[config.mk]
export PLATFORM = asap7
export DESIGN_NAME = multicast_scheduler_flat
export DESIGN_NICKNAME = d
export VERILOG_FILES = /design/src/rtl/multicast_scheduler_if.sv /design/src/rtl/multicast_scheduler.sv /design/src/flat_wrapper.sv
export SDC_FILE = /design/constraint.sdc
export NUM_CORES = 1
export LEC_CHECK = 0
export ABC_AREA = 1
export BUFFER_PORTS_ARGS = -buffer_cell BUFx2_ASAP7_75t_R
export CORE_MARGIN = 1
export CORE_UTILIZATION = 40
export CORNER = TC
export DETAILED_ROUTE_END_ITERATION = 8
export SYNTH_ARGS = -nofsm -noshare
export SYNTH_HDL_FRONTEND = slang
export SYNTH_SLANG_ARGS = --single-unit
[constraint.sdc]
# times in ps, capacitances in fF
create_clock -name clk -period 420 [get_ports clk]
set_input_delay 21 -clock clk [delete_from_list [all_inputs] [get_ports clk]]
set_output_delay 21 -clock clk [all_outputs]
set_load 3 [all_outputs]
[src/rtl/multicast_scheduler_if.sv]
`default_nettype none
// ============================================================================
// Module      : multicast_scheduler_if
// Description : Request/grant bundle between the input FIFOs / output ports
//               and the 4-port multicast crossbar scheduler.
//               req_valid  [3:0]   head-of-line packet present per input
//               req_target [15:0]  4-bit target mask per input (input i at 4i)
//               out_ready  [3:0]   output j can accept a packet this cycle
//               grant      [15:0]  bit 4i+j = input i drives output j
//               out_valid  [3:0]   output j carries a packet this cycle
//               out_src    [7:0]   winning input index per output (2j+1:2j)
//               pop        [3:0]   read-enable pulse back to input FIFO i
//               zero_tgt_cnt       saturating count of zero-target packets
//               master: FIFO/port side, slave: scheduler side.
// Revision    : 1.0 - initial release
// ============================================================================
interface multicast_scheduler_if #(
  parameter int CNT_W = 8
);
  logic [3:0]       req_valid;
  logic [15:0]      req_target;
  logic [3:0]       out_ready;
  logic [15:0]      grant;
  logic [3:0]       out_valid;
  logic [7:0]       out_src;
  logic [3:0]       pop;
  logic [CNT_W-1:0] zero_tgt_cnt;

  modport master (
    output req_valid, req_target, out_ready,
    input  grant, out_valid, out_src, pop, zero_tgt_cnt
  );

  modport slave (
    input  req_valid, req_target, out_ready,
    output grant, out_valid, out_src, pop, zero_tgt_cnt
  );
endinterface
`default_nettype wire

[src/rtl/multicast_scheduler.sv]
`default_nettype none
// ============================================================================
// Module      : multicast_scheduler
// Description : Crossbar scheduler for a 4-port switch. Each output keeps a
//               round-robin pointer over the inputs; each input keeps a mask
//               of targets already served for its head packet, so a
//               multicast packet is delivered target by target and popped
//               once every target has been served. Zero-target packets are
//               popped without a grant and counted (saturating).
// Ports       : clk, rst_n (async active-low), bus (slave modport, see
//               multicast_scheduler_if). CNT_W must match the interface.
// Revision    : 1.0 - initial release
// ============================================================================
module multicast_scheduler #(
  parameter int NUM_PORTS = 4,
  parameter int CNT_W     = 8
) (
  input  logic                 clk,
  input  logic                 rst_n,
  multicast_scheduler_if.slave bus
);

  // Registered state
  logic [3:0]       r_served [NUM_PORTS];
  logic [1:0]       r_ptr    [NUM_PORTS];
  logic [15:0]      r_grant;
  logic [3:0]       r_out_valid;
  logic [7:0]       r_out_src;
  logic [3:0]       r_pop;
  logic [CNT_W-1:0] r_zero_cnt;

  // Combinational decision for the current cycle
  logic [3:0]       w_target  [NUM_PORTS];
  logic [3:0]       w_pend    [NUM_PORTS];
  logic [3:0]       w_win     [NUM_PORTS]; // [input][output]
  logic [3:0]       w_elig;
  logic [3:0]       w_win_any;
  logic [1:0]       w_win_idx [NUM_PORTS];
  logic [3:0]       w_zero;
  logic [3:0]       w_done;
  logic [2:0]       w_nzero;
  logic [CNT_W:0]   w_cnt_sum;

  genvar gi;
  generate
    for (gi = 0; gi < NUM_PORTS; gi++) begin : g_unpack
      assign w_target[gi] = bus.req_target[gi*4 +: 4];
    end
  endgenerate

  always_comb begin
    // A popped head is stale for one cycle until the FIFO advances.
    w_elig = bus.req_valid & ~r_pop;
    for (int i = 0; i < NUM_PORTS; i++) begin
      w_pend[i] = w_elig[i] ? (w_target[i] & ~r_served[i]) : 4'b0000;
      w_win[i]  = 4'b0000;
    end

    // Per-output round-robin: scan from the pointer, first pending input wins.
    // The 2-bit index sum wraps 3 -> 0 naturally.
    for (int j = 0; j < NUM_PORTS; j++) begin
      w_win_any[j] = 1'b0;
      w_win_idx[j] = r_ptr[j];
      if (bus.out_ready[j]) begin
        for (int k = 0; k < NUM_PORTS; k++) begin
          if (!w_win_any[j] && w_pend[r_ptr[j] + 2'(k)][j]) begin
            w_win_any[j] = 1'b1;
            w_win_idx[j] = r_ptr[j] + 2'(k);
          end
        end
      end
    end

    for (int i = 0; i < NUM_PORTS; i++) begin
      for (int j = 0; j < NUM_PORTS; j++) begin
        w_win[i][j] = w_win_any[j] && (w_win_idx[j] == 2'(i));
      end
    end

    // Pop when every target bit is covered by earlier or current wins.
    w_nzero = 3'd0;
    for (int i = 0; i < NUM_PORTS; i++) begin
      w_zero[i] = w_elig[i] && (w_target[i] == 4'b0000);
      w_done[i] = w_elig[i] && (w_target[i] != 4'b0000) &&
                  ((w_target[i] & ~(r_served[i] | w_win[i])) == 4'b0000);
      w_nzero   = w_nzero + 3'(w_zero[i]);
    end
    w_cnt_sum = {1'b0, r_zero_cnt} + (CNT_W+1)'(w_nzero);
  end

  always_ff @(posedge clk or negedge rst_n) begin
    if (!rst_n) begin
      for (int i = 0; i < NUM_PORTS; i++) begin
        r_served[i] <= 4'b0000;
        r_ptr[i]    <= 2'd0;
      end
      r_grant     <= '0;
      r_out_valid <= '0;
      r_out_src   <= '0;
      r_pop       <= '0;
      r_zero_cnt  <= '0;
    end else begin
      for (int i = 0; i < NUM_PORTS; i++) begin
        r_grant[i*4 +: 4] <= w_win[i];
        r_pop[i]          <= w_done[i] | w_zero[i];
        if (w_done[i]) begin
          r_served[i] <= 4'b0000;
        end else begin
          r_served[i] <= r_served[i] | w_win[i];
        end
      end
      for (int j = 0; j < NUM_PORTS; j++) begin
        r_out_valid[j]     <= w_win_any[j];
        r_out_src[j*2 +: 2] <= w_win_any[j] ? w_win_idx[j] : 2'd0;
        if (w_win_any[j]) begin
          r_ptr[j] <= w_win_idx[j] + 2'd1;
        end
      end
      if (w_cnt_sum[CNT_W]) begin
        r_zero_cnt <= '1;
      end else begin
        r_zero_cnt <= w_cnt_sum[CNT_W-1:0];
      end
    end
  end

  assign bus.grant        = r_grant;
  assign bus.out_valid    = r_out_valid;
  assign bus.out_src      = r_out_src;
  assign bus.pop          = r_pop;
  assign bus.zero_tgt_cnt = r_zero_cnt;

endmodule
`default_nettype wire

[src/flat_wrapper.sv]
// flat-port wrapper written by rule: the top's interface ports become plain ports
module multicast_scheduler_flat 
#(
  parameter int NUM_PORTS = 4,
  parameter int CNT_W     = 8
)
  (clk, rst_n, bus_req_valid, bus_req_target, bus_out_ready, bus_grant, bus_out_valid, bus_out_src, bus_pop, bus_zero_tgt_cnt);
  multicast_scheduler_if #(.CNT_W(CNT_W)) bus_i ();
  input  logic clk;
  input  logic rst_n;
  input wire logic [$bits(bus_i.req_valid)-1:0] bus_req_valid;
  input wire logic [$bits(bus_i.req_target)-1:0] bus_req_target;
  input wire logic [$bits(bus_i.out_ready)-1:0] bus_out_ready;
  output wire logic [$bits(bus_i.grant)-1:0] bus_grant;
  output wire logic [$bits(bus_i.out_valid)-1:0] bus_out_valid;
  output wire logic [$bits(bus_i.out_src)-1:0] bus_out_src;
  output wire logic [$bits(bus_i.pop)-1:0] bus_pop;
  output wire logic [$bits(bus_i.zero_tgt_cnt)-1:0] bus_zero_tgt_cnt;
  assign bus_i.req_valid = bus_req_valid;
  assign bus_i.req_target = bus_req_target;
  assign bus_i.out_ready = bus_out_ready;
  assign bus_grant = bus_i.grant;
  assign bus_out_valid = bus_i.out_valid;
  assign bus_out_src = bus_i.out_src;
  assign bus_pop = bus_i.pop;
  assign bus_zero_tgt_cnt = bus_i.zero_tgt_cnt;
  multicast_scheduler #(.NUM_PORTS(NUM_PORTS), .CNT_W(CNT_W)) u_core (.clk(clk), .rst_n(rst_n), .bus(bus_i));
endmodule
==> key figures <==
Detailed routing
  – Via Count: 5,309
  – Initial drt markers: 91
  – Final WL: around 1500 um
  – Drt pass-1 iters: 4
  – Post-DR vias/cell: about 6.1
  – Antenna-violating nets left: 0
  – DR WL/cell: 1.75 um
  – DRC: 0

Final layout
  – Layout cell share with drive strength beyond 1: 0.333
  – ANT cells: 0
  – Storage cell area: 24.3 um^2
  – Area delta synth->final: 25.8%
  – Area of the multi-input gates: between 40 and 50 um^2
  – Filler cell count: 990
  – Final Util: 0.517
  – Fin nets: 797

STA
  – Tcrit/Tclk final: 0.980
  – Number of max-slew violations in the final report: 0
  – Max Fclk: 2430 MHz
  – Final setup fails: 0
  – Headroom to the max-slew limit: 0.473
  – Clk_skew: 3.92 ps
  – RSZ-0062 raised after global routing: true
  – Tmin final: approximately 410 ps
  – Slew @ Worst Pin: 169 ps
  – Hold Vio Cnt, Final: 0
  – Hold_ws: 2.62 ps

Run status
  – Outcome: finished clean

Critical path
  – R2R depth: 11
  – WS Path Type: reg -> reg
  – Crit path max-delay family: simple AND/OR/NAND/NOR gates
  – CP peak stage delay: between 70 and 80 ps
  – Crit Reg-Reg Endpoint: u_core.bus.zero_tgt_cnt[2]$_DFF_PN0_
  – CP Capture Type: register
  – CP max FO: 4
  – WP data arrival: between 400 and 500 ps
  – Crit path buf inv count: 0
  – Worst path cell trace: NAND2x2, NOR2x2, XOR2x2, FAx1, OR2x2, FAx1, OA21x2, AND3x4, AND3x4, NAND2x2, NAND2x1
  – Worst reg-to-reg setup slack: 8 ps
  – Reg2reg start: u_core.bus.pop[1]$_DFF_PN0_
  – Crit path launch type: register
  – Required @ worst endpoint: ~460 ps
  – Slowest-stage cell, CP: DFFASRHQNx1

Clock network
  – Number of CTS-inserted buffers: 9
  – Clock buffer depth: 2
  – H-tree depth: 3
  – CTS root buf: BUFx4
  – Worst-path clk slew: 21 ps
  – Later-pin clock latency in the skew report: 63 ps
  – CTS tree: built
  – Total clock sinks: 64

Synthesis
  – Top cell type's share of synthesized area: 0.332
  – Yosys reg bits: 64
  – Synthesized area per cell: 0.131 um^2
  – Top cells by area, synth: DFFASRHQNx1, AOI21x1, OAI21x1
  – Syn Inst Count: 560
  – Yosys warns: 1
  – Yosys cell types: 35
  – Post-synthesis sequential area ratio: 0.332
  – Mapped Area: approximately 73 um^2
  – Yosys top cell by area: DFFASRHQNx1

Power and ir drop
  – Pwr per Cell Area: roughly 21,000 nW/um^2
  – Worst IR Drop VDD: between 0.004 and 0.005 V
  – Post-layout total power: 1.91 mW
  – Leak Pwr: 62.0 nW

Place
  – GPL Wtd Cong: about 0.57
  – # port buffers: 65
  – Post-DP HPWL: around 1300 um

Floorplan
  – Die Footprint: 241 um^2
  – FP Rows: between 40 and 50
  – CORE AREA: 178 um^2
  – Die H: 15.5 um
  – Initial core utilization: 0.411
  – Die width: 15.5 um
  – IO Pins: 66

Global route
  – First-pass GRT wire length: 2450 um
  – Total global routing overflow: 0
  – Largest net degree at the start of global routing: 54
  – Total track usage: 0.0789
  – Number of global-route vias before repair: 5,076

Min path
  – Hold Crit Endpoint: u_core.bus.out_src[0]$_DFF_PN0_
  – Hold path cells: 3
  – HP Class: in -> reg
  – Hold Crit Start: bus_out_ready[0]

Run
  – Max-capacitance violation count: 0
==> per-layer routing <==
layer | vias up | wire length [um] | global-route usage
M1 | 2117 | - | -
M2 | 2923 | 593 | 0.176
M3 | 223 | 776 | 0.164
M4 | 46 | 112 | 0.0219
M5 | 0 | 39 | 0.0219
M6 | 0 | 0 | 0
M7 | - | 0 | 0
==> metrics by stage <==
step | setup slack (ps) | TNS, ps | cell area [um^2] | std cells
final | 8.27 | 0 | 92.0 | 870
after floorplan | -33.0 | -158 | 76.3 | 623
after global placement | 4.43 | 0 | 87.6 | 829
after global routing | -6.73 | -23.0 | 92.0 | 870
after detailed placement | -2.80 | -3.99 | 87.6 | 829
after CTS | 0.797 | 0 | 89.6 | 850
==> layout by cell type (no fill, tap or decap), types with 3 or more instances in the layout <==
cell type	netlist	routed
AND2x2	10	10
AND3x1	5	3
AO21x1	12	11
AOI21x1	73	73
BUFx2	2	74
BUFx3	5	70
BUFx4	0	9
BUFx6f	4	6
DFFASRHQNx1	64	64
FAx1	3	3
INVx1	106	102
INVx2	12	16
INVx3	3	3
INVx4	3	3
NAND2x1	47	45
NAND2x2	10	12
NAND3x1	17	17
NOR2x1	47	37
NOR2x2	13	23
NOR3x1	13	13
OA21x2	11	11
OAI21x1	72	72
OR4x1	4	4
TIEHIx1	1	64
XOR2x2	7	7
==> layout make-up <==
| class | instances | share of cell area |
|---|---|---|
| Tap cell | 98 | 0.0311 |
| Tie cell | 64 | 0.0304 |
| Timing Repair Buffer | 146 | 0.132 |
| Clock buffer | 15 | 0.0170 |
| Inverter | 125 | 0.0651 |
| Sequential cell | 64 | 0.264 |
| Multi-Input combinational cell | 358 | 0.461 |
==> Yosys cell counts, drive strengths merged <==
cell,n
AND2,10
AND3,5
AO21,12
AO221,2
AO32,1
AOI21,73
AOI211,2
BUF,12
DFFASRHQN,64
FA,3
INV,125
NAND2,57
NAND3,19
NOR2,60
NOR3,15
OA21,11
OAI21,72
OAI22,1
OR2,1
OR3,1
OR4,4
TIEHI,1
XNOR2,2
XOR2,7
==> tightest hold or removal path, cell delays in order <==
cell and delay, ps:
BUFx2 24, AOI21x1 15, NOR3x1 18
==> power breakdown <==
group          internal [mW]  switching (mW)  total [mW]
combinational          0.538           0.921        1.46
clock                 0.0635          0.0625       0.126
sequential             0.277          0.0489       0.325
==> cell families after synthesis <==
group,synth area share
AOI/OAI and AO/OA,0.273
and+or+nand+nor,0.266
buffers and inverters,0.101
DFF,0.332
xor gates and xnor gates,0.0197
adders and majority gates,0.00837
other,0.000598
==> worst max-delay path by stage <==
stage                           startpoint                                   end  cells past startpoint
2_1_floorplan  u_core.bus.pop[0]$_DFF_PN0_  u_core.bus.zero_tgt_cnt[2]$_DFF_PN0_                     11
3_3_place_gp             bus_req_target[5]  u_core.bus.zero_tgt_cnt[2]$_DFF_PN0_                     12
3_5_place_dp             bus_req_target[5]  u_core.bus.zero_tgt_cnt[2]$_DFF_PN0_                     12
4_1_cts        u_core.bus.pop[1]$_DFF_PN0_  u_core.bus.zero_tgt_cnt[2]$_DFF_PN0_                     11
5_1_grt        u_core.bus.pop[1]$_DFF_PN0_  u_core.bus.zero_tgt_cnt[2]$_DFF_PN0_                     11
6_report       u_core.bus.pop[1]$_DFF_PN0_  u_core.bus.zero_tgt_cnt[2]$_DFF_PN0_                     11
==> flip-flops by register name, indices dropped and copies added, names as in the netlist <==
| signal | cells |
|---|---|
| u_core.bus.grant | 16 |
| u_core.bus.zero_tgt_cnt | 8 |
| u_core.bus.pop | 4 |
| u_core.r_served | 16 |
| u_core.r_ptr | 8 |
| u_core.bus.out_valid | 4 |
| u_core.bus.out_src | 8 |
==> what timing repair did <==
action,CTS,global route
setup endpoints to repair,1,25
hold buffers,5,0
pin swaps,0,35
hold endpoints to repair,13,0
gates resized for setup,0,15
setup buffers,1,20
gates cloned,0,0
Power figures use the tool's default switching activity.
